==> config.mk <==
export PLATFORM = ihp-sg13g2
export DESIGN_NAME = cpu_test_sequencer
export DESIGN_NICKNAME = d
export VERILOG_FILES = /design/src/rtl/cpu_test_sequencer.sv
export SDC_FILE = /design/constraint.sdc
export NUM_CORES = 1
export LEC_CHECK = 0
export BUFFER_PORTS_ARGS = -buffer_cell sg13g2_buf_2
export CAP_MARGIN = 40
export CELL_PAD_IN_SITES_DETAIL_PLACEMENT = 0
export CELL_PAD_IN_SITES_GLOBAL_PLACEMENT = 1
export CORE_ASPECT_RATIO = 0.7
export CORE_MARGIN = 20
export CORE_UTILIZATION = 45
export DETAILED_ROUTE_END_ITERATION = 16
export PLACE_DENSITY_LB_ADDON = 0.1
export SETUP_SLACK_MARGIN = 0.02
export SYNTH_ARGS = -nofsm -noshare
export SYNTH_HDL_FRONTEND = slang
export SYNTH_SLANG_ARGS = --single-unit
==> constraint.sdc <==
create_clock -name clk -period 2.1 [get_ports clk]
set_clock_uncertainty 0.05 [all_clocks]
set_input_delay 0.42 -clock clk [delete_from_list [all_inputs] [get_ports clk]]
set_output_delay 0.42 -clock clk [all_outputs]
set_load 0.02 [all_outputs]
==> src/rtl/cpu_test_sequencer.sv <==
// Self-test sequencer for the pipelined CPU wrapper: backdoor program load, PC-triggered stimulus, output checking.
// Optional run watchdog is compiled in with `define CPUSEQ_TIMEOUT_EN.
module cpu_test_sequencer #(
  parameter int DATA_W      = 8,
  parameter int ADDR_W      = 8,
  parameter int PROG_DEPTH  = 16,
  parameter int STIM_DEPTH  = 4,
  parameter int CHK_DEPTH   = 4,
  parameter int TIMEOUT_CYC = 1024
) (
  input  logic                              clk,
  input  logic                              rstn,
  input  logic                              cfg_we,
  input  logic [1:0]                        cfg_sel,
  input  logic [$clog2((PROG_DEPTH > STIM_DEPTH ? (PROG_DEPTH > CHK_DEPTH ? PROG_DEPTH : CHK_DEPTH)
                                                : (STIM_DEPTH > CHK_DEPTH ? STIM_DEPTH : CHK_DEPTH)))-1:0] cfg_addr,
  input  logic [DATA_W-1:0]                 cfg_wdata,
  input  logic [$clog2(PROG_DEPTH):0]       prog_len,
  input  logic [$clog2(STIM_DEPTH):0]       stim_cnt,
  input  logic [$clog2(CHK_DEPTH):0]        chk_cnt,
  input  logic                              start,
  input  logic [ADDR_W-1:0]                 cpu_pc,
  input  logic [DATA_W-1:0]                 cpu_out,
  input  logic                              cpu_out_stb,
  output logic                              cpu_rstn,
  output logic                              mem_we,
  output logic [ADDR_W-1:0]                 mem_addr,
  output logic [DATA_W-1:0]                 mem_wdata,
  output logic [DATA_W-1:0]                 i_port,
  output logic                              busy,
  output logic                              done,
  output logic                              pass,
  output logic                              fail,
  output logic                              timeout,
  output logic [$clog2(CHK_DEPTH)-1:0]      fail_idx,
  output logic [DATA_W-1:0]                 fail_data
);

  localparam int PW  = $clog2(PROG_DEPTH);
  localparam int SW  = $clog2(STIM_DEPTH);
  localparam int CW  = $clog2(CHK_DEPTH);
  localparam int PLW = PW + 1;
  localparam int SLW = SW + 1;
  localparam int CLW = CW + 1;

  typedef enum logic [1:0] {
    ST_IDLE,
    ST_LOAD,
    ST_RUN,
    ST_DONE
  } state_t;

  state_t state, state_nx;

  logic [DATA_W-1:0] prog_tbl     [PROG_DEPTH];
  logic [ADDR_W-1:0] stim_pc_tbl  [STIM_DEPTH];
  logic [DATA_W-1:0] stim_val_tbl [STIM_DEPTH];
  logic [DATA_W-1:0] chk_tbl      [CHK_DEPTH];

  logic [PLW-1:0] k, plen;
  logic [SLW-1:0] s, scnt;
  logic [CLW-1:0] c, ccnt;

  logic cfg_open;
  logic run_pass, run_fail, stim_hit;
  logic to_hit;

  assign cfg_open = (state == ST_IDLE) || (state == ST_DONE);

  // Tables are plain storage with no reset; out-of-range indices are dropped.
  always_ff @(posedge clk) begin
    if (cfg_we && cfg_open) begin
      case (cfg_sel)
        2'd0: if (32'(cfg_addr) < PROG_DEPTH) prog_tbl[cfg_addr[PW-1:0]] <= cfg_wdata;
        2'd1: if (32'(cfg_addr) < STIM_DEPTH) stim_pc_tbl[cfg_addr[SW-1:0]] <= ADDR_W'(cfg_wdata);
        2'd2: if (32'(cfg_addr) < STIM_DEPTH) stim_val_tbl[cfg_addr[SW-1:0]] <= cfg_wdata;
        default: if (32'(cfg_addr) < CHK_DEPTH) chk_tbl[cfg_addr[CW-1:0]] <= cfg_wdata;
      endcase
    end
  end

`ifdef CPUSEQ_TIMEOUT_EN
  localparam int TW = $clog2(TIMEOUT_CYC) + 1;
  logic [TW-1:0] run_cyc;
  logic          timeout_q;

  always_ff @(posedge clk or negedge rstn) begin
    if (!rstn) begin
      run_cyc <= '0;
    end else if (state != ST_RUN) begin
      run_cyc <= '0;
    end else begin
      run_cyc <= run_cyc + 1'b1;
    end
  end

  assign to_hit  = (state == ST_RUN) && !run_pass && !run_fail &&
                   (run_cyc == TW'(TIMEOUT_CYC - 1));
  assign timeout = timeout_q;
`else
  logic unused_timeout_cyc;
  assign unused_timeout_cyc = ^TIMEOUT_CYC;
  assign to_hit  = 1'b0;
  assign timeout = 1'b0;
`endif

  always_ff @(posedge clk or negedge rstn) begin
    if (!rstn) begin
      state <= ST_IDLE;
    end else begin
      state <= state_nx;
    end
  end

  always_comb begin
    state_nx  = state;
    mem_we    = 1'b0;
    mem_addr  = '0;
    mem_wdata = '0;
    cpu_rstn  = 1'b0;
    busy      = 1'b0;
    done      = 1'b0;
    run_pass  = 1'b0;
    run_fail  = 1'b0;
    stim_hit  = 1'b0;
    case (state)
      ST_IDLE, ST_DONE: begin
        done = (state == ST_DONE);
        if (start) state_nx = (prog_len != '0) ? ST_LOAD : ST_RUN;
      end
      ST_LOAD: begin
        busy      = 1'b1;
        mem_we    = 1'b1;
        mem_addr  = ADDR_W'(k);
        mem_wdata = prog_tbl[k[PW-1:0]];
        if (k == plen - 1'b1) state_nx = ST_RUN;
      end
      default: begin
        busy     = 1'b1;
        cpu_rstn = 1'b1;
        stim_hit = (s < scnt) && (cpu_pc == stim_pc_tbl[s[SW-1:0]]);
        if (ccnt == '0) begin
          run_pass = 1'b1;
        end else if (cpu_out_stb && (c < ccnt)) begin
          if (cpu_out != chk_tbl[c[CW-1:0]]) run_fail = 1'b1;
          else if (c == ccnt - 1'b1)        run_pass = 1'b1;
        end
        if (run_pass || run_fail || to_hit) state_nx = ST_DONE;
      end
    endcase
  end

  always_ff @(posedge clk or negedge rstn) begin
    if (!rstn) begin
      k         <= '0;
      plen      <= '0;
      s         <= '0;
      scnt      <= '0;
      c         <= '0;
      ccnt      <= '0;
      i_port    <= '0;
      pass      <= 1'b0;
      fail      <= 1'b0;
      fail_idx  <= '0;
      fail_data <= '0;
`ifdef CPUSEQ_TIMEOUT_EN
      timeout_q <= 1'b0;
`endif
    end else begin
      case (state)
        ST_IDLE, ST_DONE: begin
          if (start) begin
            k         <= '0;
            s         <= '0;
            c         <= '0;
            plen      <= (32'(prog_len) > PROG_DEPTH) ? PLW'(PROG_DEPTH) : prog_len;
            scnt      <= (32'(stim_cnt) > STIM_DEPTH) ? SLW'(STIM_DEPTH) : stim_cnt;
            ccnt      <= (32'(chk_cnt)  > CHK_DEPTH)  ? CLW'(CHK_DEPTH)  : chk_cnt;
            pass      <= 1'b0;
            fail      <= 1'b0;
            fail_idx  <= '0;
            fail_data <= '0;
`ifdef CPUSEQ_TIMEOUT_EN
            timeout_q <= 1'b0;
`endif
          end
        end
        ST_LOAD: k <= k + 1'b1;
        default: begin
          if (stim_hit) begin
            i_port <= stim_val_tbl[s[SW-1:0]];
            s      <= s + 1'b1;
          end
          // Verdict priority: mismatch, then pass, then watchdog, else advance on a matching strobe.
          if (run_fail) begin
            fail      <= 1'b1;
            fail_idx  <= c[CW-1:0];
            fail_data <= cpu_out;
          end else if (run_pass) begin
            pass <= 1'b1;
          end else if (to_hit) begin
            fail      <= 1'b1;
            fail_idx  <= c[CW-1:0];
`ifdef CPUSEQ_TIMEOUT_EN
            timeout_q <= 1'b1;
`endif
          end else if (cpu_out_stb && (c < ccnt)) begin
            c <= c + 1'b1;
          end
        end
      endcase
    end
  end

endmodule

* Word level (Yosys, flattened, before mapping) *
Memory sizes are Yosys's and may differ from the RTL's. A register that Yosys moved wholly into a read port is not among the register bits.
Index checks and enable logic that the tools add are counted.

word-level totals
  latch bits = 0
  register bits = 36
  memory bits (writable) = 224
  output and inout bits = 41
  bits of input ports = 46
  bits in read-only memories = 0
  memories = 4
  word-level logic and storage cells = 127

operators by class
  shift operators = 0
  equality and inequality tests = 12
  $lt $le $gt $ge = 6
  multipliers = 0
  bitwise gates (word level) = 2
  muxes and demuxes = 60
  divide/modulo/power cells = 0
  add/subtract/negate cells = 5
  reduce and logical (&&, ||, !) cells = 27

memory list
  name          words  width  rd ports  clocked after memory_dff  write ports  RTL line  text
  prog_tbl      16     8      1         0                         1            55        logic [DATA_W-1:0] prog_tbl [PROG_DEPTH];
  chk_tbl       4      8      1         0                         1            58        logic [DATA_W-1:0] chk_tbl [CHK_DEPTH];
  stim_pc_tbl   4      8      1         0                         1            56        logic [ADDR_W-1:0] stim_pc_tbl [STIM_DEPTH];
  stim_val_tbl  4      8      1         1                         1            57        logic [DATA_W-1:0] stim_val_tbl [STIM_DEPTH];

operator list
  operator                                                            count
  1-bit two-way mux                                                   33
  8-bit two-way mux                                                   3
  3-bit two-way mux                                                   7
  8-bit case mux with 2 select lines                                  1
  5-bit two-way mux                                                   3
  2-bit two-way mux                                                   6
  3-bit case mux with 2 select lines                                  2
  5-bit case mux with 2 select lines                                  1
  2-bit nonzero test                                                  5
  3-bit AND reduction                                                 3
  8-bit equality test                                                 1
  8-bit inequality test                                               1
  2-bit case mux with 2 select lines                                  2
  3-bit by 1-bit adder with 3-bit output, second input constant       2
  3-bit greater-than comparator, second input constant                2
  3-bit less-than comparator                                          2
  2-bit AND reduction                                                 3
  3-bit OR reduction                                                  2
  5-bit by 1-bit adder with 5-bit output, second input constant       1
  5-bit equality test                                                 1
  5-bit greater-than comparator, second input constant                1
  5-bit AND reduction                                                 1
  5-bit nonzero test                                                  1
  5-bit by 1-bit subtractor with 5-bit output, second input constant  1
  17 further kinds                                                    27

* Depth between registers and ports, before layout *
Gate-level depths: netlist (run 1).

  word-level depth = 11
  depth in mapped cells = 12
  mapped depth without buffers = 9

* Worst setup path before layout (run 1) *
Ideal clock, no wire load.

  kind = reg-to-output
  start point = register k[0]
  end point = output port mem_wdata[6]
  arrival = 1293 ps
  slack = 337 ps
  buffers on the path = 3
  stages on the path, launching flop included = 7
  required time = 1630 ps
  cell sequence = dfrbpq_1 > buf_1 > buf_1 > buf_1 > mux4_1 > mux4_1 > and2_1

between the ends
  cells in the longest elaborated chain, start to end = 2

RTL lines
  element                 RTL line  text
  from (decl)             60        logic [PLW-1:0] k, plen;
  from (signal assigned)  188       ST_LOAD: k <= k + 1'b1;
  memory read 16 x 8 bit  n/a
  8-bit two-way mux       126       case (state)
  to (decl)               28        output logic [DATA_W-1:0] mem_wdata,

Every way passes these cells.

* Worst setup path in the final report (run 1) *
  start point = register k[2]
  end point = output port mem_wdata[3]

The elaborated chain is that of the path after synthesis.

==> impl_metrics.toml, run 1 <==
[cells_and_area]
drive_gt1_share_pct = 12.7
final_common_cell = "dfrbpq_1"
n_antenna_cell = 0
mostFrequentLayoutCells = "266 x dfrbpq_1, 240 x mux2_1, 224 x tiehi"
fin_util_pct = 55.0
nFillCells = 2550
fin_cells = 1288
area_growth_syn_to_layout_pct = 19.0
layout.nets = 1329
fin_area_sq_um = 27600

[clock_network]
cts_root_buf = "buf_8"
holdBufCountCts = 0
cts_num_sinks = 268
tritoncts = "built"
clkTransAtPathRegs_ps = 30
h-tree-depth = 3
cts_setup_buffers = 0
cts_buffers = 43
insertion_delay_ps = 310
cts_buffer_depth = 3

[yosys]
synth.avg_cell_area_sq_um = 25.2
ys_seq_elements = 268
seq_area_frac_synth_pct = 56.6
yosys.area.top_type = "dfrbpq_1"
synthCells = 921
netlist_top_cells_area = "dfrbpq_1 57%, mux2_1 19%, mux4_1 11%"
synth_ff_type = "dfrbpq_1"
synth_cell_types = 37
synth_top_area_share_pct = 56.6
synth_area_sq_um = 23200
ys_warn_count = 1

[floorplanning]
initial_utilization_pct = 46.2
row_count = 49
die_x_um = 311
taps = 0
die-area_sq_um = 71600
core-area_sq_um = 50200
fp.dieH_um = 230
boundaryPins = 87

[route]
wl_metal3_um = 23400
vias_per_cell = 5.81
drtAntennaViolNets = 0
drt_first_pass_iters = 4
num_vias = 7478
wire_per_inst_um = 33.0
wl_metal2_um = 19000
drc = 0
wirelength_um = 42500
wl_metal4_um = 148
drt_iter0_drc = 234

[worst_setup_path]
required_ps = 1630
critPathArrivalTime_ps = 1530
r2r-start = "s[1]"
path_cells = "buf_4 > buf_2 > mux4_1 > mux4_1 > and2_1 > buf_2"
rr_endpoint = "s[1]"
critical_path_buf_inv_count = 3
r2r_setup_slack_ps = 180
path_delay_family = "multiplexers"
critPathKind = "register to output port"
slowest_delay_ps = 270
worstSetupStartpointType = "register"
crit_slowest_cell = "mux4_1"
cp_max_fo = 8
worstSetupEndpointType = "output port"
ff2ff_path_depth = 8

[sta]
hold_violations = 0
drv_slew = 0
max_freq_mhz = 500
drv_fanout = 0
timing.slew.headroom_pct = 86.9
fin_crit_sh_pct = 95.3
finalCriticalPeriod_ps = 2000
tns_ps = 0
setup_ws_ps = 98.7
rsz0062_at_grt = "yes"
setup_violations = 0
worst_pin_slew_ps = 328

[power]
ir_drop_mv = 7.77
p_leak_nw = 1600
power-per-cell-area_nw_per_um2 = 596

[min_path]
hold_depth = 2
hold_end = "scnt[0]"
hold_class = "register to register"
min-delay-start = "scnt[0]"

[grt]
grt_overflow_total = 0
first_global_vias = 8547
grt_usage_pct = 7.82
grt_pass1_wl_um = 63600
antenna_found_initial = 0
grt_max_degree = 9

[placed_design]
hpwl_um = 32200
gp_congestion = 0.516
placed_area_sq_um = 25600
placed_cells = 1238
place_ws_ps = 167
place.port_buffers = 82

[run_status]
status = "finished, final reports clean"

[run]
max-cap-violations = 0
## worst max-delay path by stage
stage	from	end	slack, ps	cells past startpoint
global placement	s[1]	s[1]	140	8
detailed placement	state[1]	prog_tbl[4][3]	170	8
CTS	k[2]	mem_wdata[3]	30	6
floorplan	k[0]	mem_wdata[6]	340	6
finish	k[2]	mem_wdata[3]	100	6
global route	k[2]	mem_wdata[3]	10	6
## area by class of cell
cell class	instances	area (sq um)	share of cell area, %
Multi-Input combinational cell	546	9060	32.8
Clock buffer	49	2030	7.34
Timing Repair Buffer	184	1640	5.94
Tie cell	228	1650	5.99
Sequential cell	268	13100	47.6
Inverter	12	85.3	0.309
Clock inverter	1	10.9	0.0394
## registers in the layout, summed over array words and instances (netlist names), 5 cells and up
register / cells
i_port: 8
prog_tbl: 128
chk_tbl: 32
stim_val_tbl: 32
stim_pc_tbl: 32
plen: 5
fail_data: 8
k: 5
## cells by family after synthesis
| kind of cell | after synthesis | synth area share (%) |
|---|---|---|
| AO/OA/AOI/OAI | 47 | 1.89 |
| XOR/XNOR | 21 | 1.31 |
| buffers and inverters | 105 | 4.28 |
| flip-flops | 268 | 56.6 |
| multiplexers | 304 | 29.3 |
| other | 2 | 0.0626 |
| AND/OR/NAND/NOR | 174 | 6.58 |
## worst reg2reg max path, stage by stage, from the launching register on
cell and delay (ps):
dfrbpq_1 210, buf_1 270, mux4_1 220, xnor2_1 220
nand4_1 200, nor4_1 240, nand3_1 180, mux2_1 170
o21ai_1 40
## synthesized netlist by cell type (2+ instances only)
master and number:
dfrbpq_1 268, mux2_1 240, mux4_1 64, buf_1 56
nand2_1 52, o21ai_1 37, nor2_1 30, buf_2 20
nand2b_1 20, xnor2_1 19, and2_1 16, nand3_1 10
buf_4 9, inv_1 9, buf_8 8, nor2b_1 8
a21oi_1 6, nand4_1 6, nor2_2 6, and3_1 5
nor3_1 5, or2_1 4, a21o_1 3, nand3b_1 3
or3_1 3, or4_1 2, xor2_1 2
## per-stage QoR
stage / hold WS (ps) / power, mW
after floorplan: 210 / 11.0
final: 240 / 16.5
after global placement: 228 / 11.9
after global routing: 204 / 17.0
after CTS: 208 / 16.5
after detailed placement: 235 / 11.9
## power breakdown
part	total [mW]	switching, mW	internal [mW]
combinational	3.05	1.29	1.76
clock	4.64	1.56	3.07
sequential	8.77	0.423	8.35
total	16.5	3.28	13.2
## what timing repair did
item / 4_1_cts / 5_1_grt
cloned: 0 / 0
setup endpoints to repair: 7 / 5
gates resized for setup: 3 / 2
## metal layers
metal   GRT usage (%)  vias up  part of all wire [%]
Metal1              -     4049                     -
Metal2           15.3     3400                    45
Metal3           15.8       27                    55
Metal4              0        2                  0.35
Metal5              0        -                 0.019
(Power assumes the default switching activity.)
==> run 2, diff against run 1 <==
--- a/config.mk
+++ b/config.mk
@@ -5,14 +5,15 @@
 export SDC_FILE = /design/constraint.sdc
 export NUM_CORES = 1
 export LEC_CHECK = 0
-export BUFFER_PORTS_ARGS = -buffer_cell sg13g2_buf_2
 export CAP_MARGIN = 40
 export CELL_PAD_IN_SITES_DETAIL_PLACEMENT = 0
 export CELL_PAD_IN_SITES_GLOBAL_PLACEMENT = 1
 export CORE_ASPECT_RATIO = 0.7
-export CORE_MARGIN = 20
+export CORE_MARGIN = 22
 export CORE_UTILIZATION = 45
 export DETAILED_ROUTE_END_ITERATION = 16
+export DONT_BUFFER_PORTS = 1
+export MAX_ROUTING_LAYER = Metal4
 export PLACE_DENSITY_LB_ADDON = 0.1
 export SETUP_SLACK_MARGIN = 0.02
 export SYNTH_ARGS = -nofsm -noshare
==> run 2 against run 1 <==
Against the previous run: via count down 5.0%; largest power group unchanged; final area is 4.0% lower; critical endpoint is now mem_wdata[2]; sequential power increased by 0.6%; critical path type unchanged.
==> impl_metrics.toml, run 2 (synthesis gave the netlist of run 1 again) <==
[cells_and_area]
final_common_cell = "dfrbpq_1"
area_growth_syn_to_layout_pct = 14.3
drive_gt1_share_pct = 7.13
largest_reg_flops = 128
n_antenna_cell = 0
layout.nets = 1205
mostFrequentLayoutCells = "267 x dfrbpq_1, 240 x mux2_1, 224 x tiehi"

[clock_network]
cts_buffers = 43
insertion_delay_ps = 310
h-tree-depth = 3
cts_root_buf = "buf_8"
cts_buffer_depth = 3
tritoncts = "built"
cts_num_sinks = 268
holdBufCountCts = 0
cts_resized = 2
cts_setup_buffers = 0
clkTransAtPathRegs_ps = 30

[route]
vias_per_cell = 6.10
wirelength_um = 42100
drt_first_pass_iters = 4
drtAntennaViolNets = 0
wire_per_inst_um = 36.2
num_vias = 7102
drc = 0
drt_iter0_drc = 262

[sta]
drv_slew = 0
rsz0062_at_grt = "no"
fin_crit_sh_pct = 92.1
finalCriticalPeriod_ps = 1930
worst_pin_slew_ps = 387
setup_violations = 0
drv_fanout = 0
tns_ps = 0
hold_slack_ps = 162
hold_violations = 0
max_freq_mhz = 517
timing.slew.headroom_pct = 84.5

[worst_setup_path]
slowest_delay_ps = 290
crit_path_frequent_cell = "mux4_1"
required_ps = 1630
r2r-start = "s[0]"
worstSetupStartpointType = "register"
crit_slowest_cell = "mux4_1"
path_cells = "buf_8 > buf_1 > mux4_1 > mux4_1 > and2_1"
path_delay_family = "multiplexers"
cp_max_fo = 7
critPathArrivalTime_ps = 1460
r2r_setup_slack_ps = 180
rr_endpoint = "s[1]"
critical_path_buf_inv_count = 2
worstSetupEndpointType = "output port"
critPathKind = "register to output port"
ff2ff_path_depth = 8

[grt]
first_global_vias = 8179
antenna_found_initial = 0
grt_overflow_total = 0
grt_pass1_wl_um = 62500
grt_usage_pct = 10.4
grt_max_degree = 45

[placed_design]
hpwl_um = 30000
place.port_buffers = 0
gp_congestion = 0.616

[power]
power-per-cell-area_nw_per_um2 = 612
power_mw = 16.2
p_leak_nw = 1730
ir_drop_mv = 7.68

[floorplanning]
initial_utilization_pct = 45.3
taps = 0
die-area_sq_um = 73800
row_count = 50
boundaryPins = 87
core-area_sq_um = 51300
fp.dieH_um = 234
die_x_um = 315

[min_path]
hold_class = "input port to register"
hold_depth = 2
hold_end = "fail_data[2]"
min-delay-start = "cpu_out[2]"

[run]
max-cap-violations = 0

[run_status]
status = "finished, final reports clean"
## run 2: routing by layer
| metal | GRT usage (%) | up-vias | routed length [um] |
|---|---|---|---|
| Metal1 | - | 3806 | - |
| Metal4 | 0 | 0 | 116 |
| Metal2 | 14.9 | 3274 | 19000 |
| Metal5 | - | - | 0 |
| Metal3 | 15.1 | 22 | 23000 |
## run 2: stage by stage
step / setup slack, ps / cell area, sq um / cells / utilization, %
floorplan: 337 / 24800 / 1147 / -
global placement: 163 / 24500 / 1114 / 47.7
detailed placement: 163 / 24500 / 1114 / 47.7
CTS: 68.8 / 26500 / 1164 / 51.7
global route: 26.8 / 26500 / 1164 / 51.7
finish: 166 / 26500 / 1164 / 51.7
## run 2: final cells by class
| type | instances | area [sq um] |
|---|---|---|
| clock buffers | 49 | 2030 |
| inverters | 12 | 85.3 |
| repair buffers | 60 | 539 |
| clock inverters | 1 | 10.9 |
| multi-input cells | 546 | 9060 |
| flip-flops and latches | 268 | 13100 |
| fillers | 2633 | 24700 |
| tie cells | 228 | 1650 |
## run 2: worst max-delay path by stage
stage,start,to,slack [ps],cells past startpoint
after floorplan,k[0],mem_wdata[6],340,6
after global placement,s[0],s[1],160,8
after detailed placement,s[0],s[1],160,8
after CTS,k[2],mem_wdata[7],70,5
after global routing,k[0],mem_wdata[2],30,5
final,k[0],mem_wdata[2],170,5
## run 2: power breakdown
| group | switching (mW) | internal, mW |
|---|---|---|
| Sequential | 0.473 | 8.35 |
| Combinational | 1.14 | 1.62 |
| Clock | 1.56 | 3.07 |
==> run 3, diff against run 2 <==
--- a/config.mk
+++ b/config.mk
@@ -5,6 +5,7 @@
 export SDC_FILE = /design/constraint.sdc
 export NUM_CORES = 1
 export LEC_CHECK = 0
+export ABC_AREA = 1
 export CAP_MARGIN = 40
 export CELL_PAD_IN_SITES_DETAIL_PLACEMENT = 0
 export CELL_PAD_IN_SITES_GLOBAL_PLACEMENT = 1
==> run 3 against run 2 <==
Against the previous run: setup slack better by 11 ps; power increased by 6.6%; clock power about the same; critical path type unchanged; critical path depth grew 3; flip-flop and latch count stayed put; routed wire length grew 23%; die area grew 2.2%.
==> impl_metrics.toml, run 3 <==
[floorplanning]
taps = 0
initial_utilization_pct = 45.9
fp.dieH_um = 236
core-area_sq_um = 51900
row_count = 50
die_x_um = 319
boundaryPins = 87
die-area_sq_um = 75400

[worst_setup_path]
r2r_setup_slack_ps = 270
worstSetupEndpointType = "output port"
r2r-start = "c[0]"
crit_path_frequent_cell = "o21ai_1"
crit_slowest_cell = "dfrbpq_1"
slowest_delay_ps = 260
crit_path_end = "mem_wdata[4]"
ff2ff_path_depth = 16
rr_endpoint = "fail_idx[0]"
path_cells = "buf_1 > nor2_2 > a22oi_1 > nand2b_1 > o21ai_1 > o21ai_1 > a21oi_1 > buf_2"
crit_path_start = "k[0]"
critPathKind = "register to output port"
cp_max_fo = 6
worstSetupStartpointType = "register"
critPathArrivalTime_ps = 1450
required_ps = 1630

[cells_and_area]
n_antenna_cell = 0
drive_gt1_share_pct = 7.37
area_growth_syn_to_layout_pct = 17.7
multiInputGateArea_sq_um = 9220
layout.nets = 1928
final_common_cell = "nand2_1"
largest_reg_flops = 128
mostFrequentLayoutCells = "330 x nand2_1, 316 x o21ai_1, 267 x dfrbpq_1"
nFillCells = 2990
fin_cells = 1887
regArea_sq_um = 13100

[placed_design]
hpwl_um = 40200
gp_congestion = 0.636
placed_cells = 1833
place.port_buffers = 0

[yosys]
synth.avg_cell_area_sq_um = 15.6
synth_top_area_share_pct = 55.2
synth_cell_types = 29
synthCells = 1530
seq_area_frac_synth_pct = 55.2
synth_ff_type = "dfrbpq_1"
ys_seq_elements = 268
synth_common_cells = "333 x nand2_1, 316 x o21ai_1, 268 x dfrbpq_1, 107 x nand3_1, 93 x inv_1"
yosys.area.top_type = "dfrbpq_1"
ys_warn_count = 1
synth_area_sq_um = 23800
netlist_top_cells_area = "dfrbpq_1 55%, o21ai_1 12%, nand2_1 10%"
synth.most_common_cell = "nand2_1"

[clock_network]
cts_num_sinks = 268
clkTransAtPathRegs_ps = 30
tritoncts = "built"
holdBufCountCts = 0
cts_buffers = 43
insertion_delay_ps = 310
h-tree-depth = 3
cts_buffer_depth = 3
cts_root_buf = "buf_8"

[sta]
worst_pin_slew_ps = 493
setup_violations = 0
timing.slew.headroom_pct = 80.3
fin_crit_sh_pct = 91.6
tns_ps = 0
hold_violations = 0
drv_fanout = 0
drv_slew = 0
max_freq_mhz = 520
finalCriticalPeriod_ps = 1920
rsz0062_at_grt = "no"

[route]
wire_per_inst_um = 27.5
drc = 0
wirelength_um = 51900
drt_first_pass_iters = 4
vias_per_cell = 5.63
num_vias = 10600
drt_iter0_drc = 422
drtAntennaViolNets = 0

[run_status]
status = "finished, final reports clean"

[grt]
grt_pass1_wl_um = 78200
grt_max_degree = 45
antenna_found_initial = 0
first_global_vias = 11300
grt_usage_pct = 12.5
grt_overflow_total = 0

[power]
ir_drop_mv = 17.3
power-per-cell-area_nw_per_um2 = 617
power_mw = 17.3
p_leak_nw = 1620

[min_path]
hold_class = "input port to register"

[run]
max-cap-violations = 0
run 3: cell types whose count changed in the layout (fill, tap and decap cells not counted), moves of 16 or more:
cell / change
inv_1: +82
o21ai_1: +279
nor2_1: +27
nand2b_1: +66
nand3_1: +97
nand2_1: +278
mux2_1: -240
a21oi_1: +45
a22oi_1: +20
and2_1: -16
buf_1: +111
nand2_2: +35
mux4_1: -64
run 3: report_power, final:
part	total (mW)	switching, mW	internal (mW)
combinational	3.48	2.17	1.31
sequential	9.16	0.579	8.58
clock	4.65	1.58	3.07
run 3: cells by family (layout without fill, tap and decap cells):
logic type	Yosys count	in the layout	share of synthesized area (%)
simple gates	661	661	22.8
compound gates	393	393	15.2
flops	268	268	55.2
buf+inv	195	326	6.10
xor+xnor	11	11	0.671
other cells	2	228	0.0610
run 3: how the worst min path moves through the flow:
stage                         startpoint              to  slack [ps]  depth (start not counted)
final                        prog_len[0]         plen[0]         160                          2
after global routing          chk_cnt[0]         ccnt[0]         110                          2
after CTS                    prog_len[0]         plen[0]         120                          2
after detailed placement  prog_tbl[3][6]  prog_tbl[3][6]         230                          2
after global placement     chk_tbl[3][7]   chk_tbl[3][7]         230                          2
after floorplan           prog_tbl[7][6]  prog_tbl[7][6]         220                          2
run 3: layout make-up:
type | count | share of cell area [%]
inverters | 100 | 2.07
multi-input cells | 1065 | 32.9
clock inverters | 1 | 0.0389
tie cells | 228 | 5.91
flip-flops and latches | 268 | 46.9
repair buffers | 176 | 4.98
clock buffers | 49 | 7.23
run 3: per-layer routing:
metal	up-vias	track usage (%)	wire length, um
Metal1	5720	-	-
Metal2	4828	18.9	24500
Metal3	78	17.1	26900
Metal4	0	0	475
Metal5	-	-	0
run 3: per-stage QoR:
step	hold WS [ps]	util [%]	setup slack, ps	area (sq um)
2_1_floorplan	216	-	560	25400
3_3_place_gp	225	49.9	0.0402	25900
3_5_place_dp	229	49.9	31.4	25900
4_1_cts	124	53.9	22.0	28000
5_1_grt	115	54.0	25.5	28000
6_report	161	54.0	176	28000
run 3: repair_timing:
| item | 4_1_cts | 5_1_grt |
|---|---|---|
| gates resized for setup | 2 | 15 |
| setup endpoints to repair | 9 | 10 |
| cloned | 0 | 0 |
| pin swaps | 0 | 3 |
| setup buffers | 2 | 2 |
run 3: critical path, delay by kind of cell (launching register included):
family / cells / cell delay (ps)
AO/OA/AOI/OAI: 4 / 350
buffers and inverters: 2 / 330
flip-flops: 1 / 260
AND/OR/NAND/NOR: 2 / 200
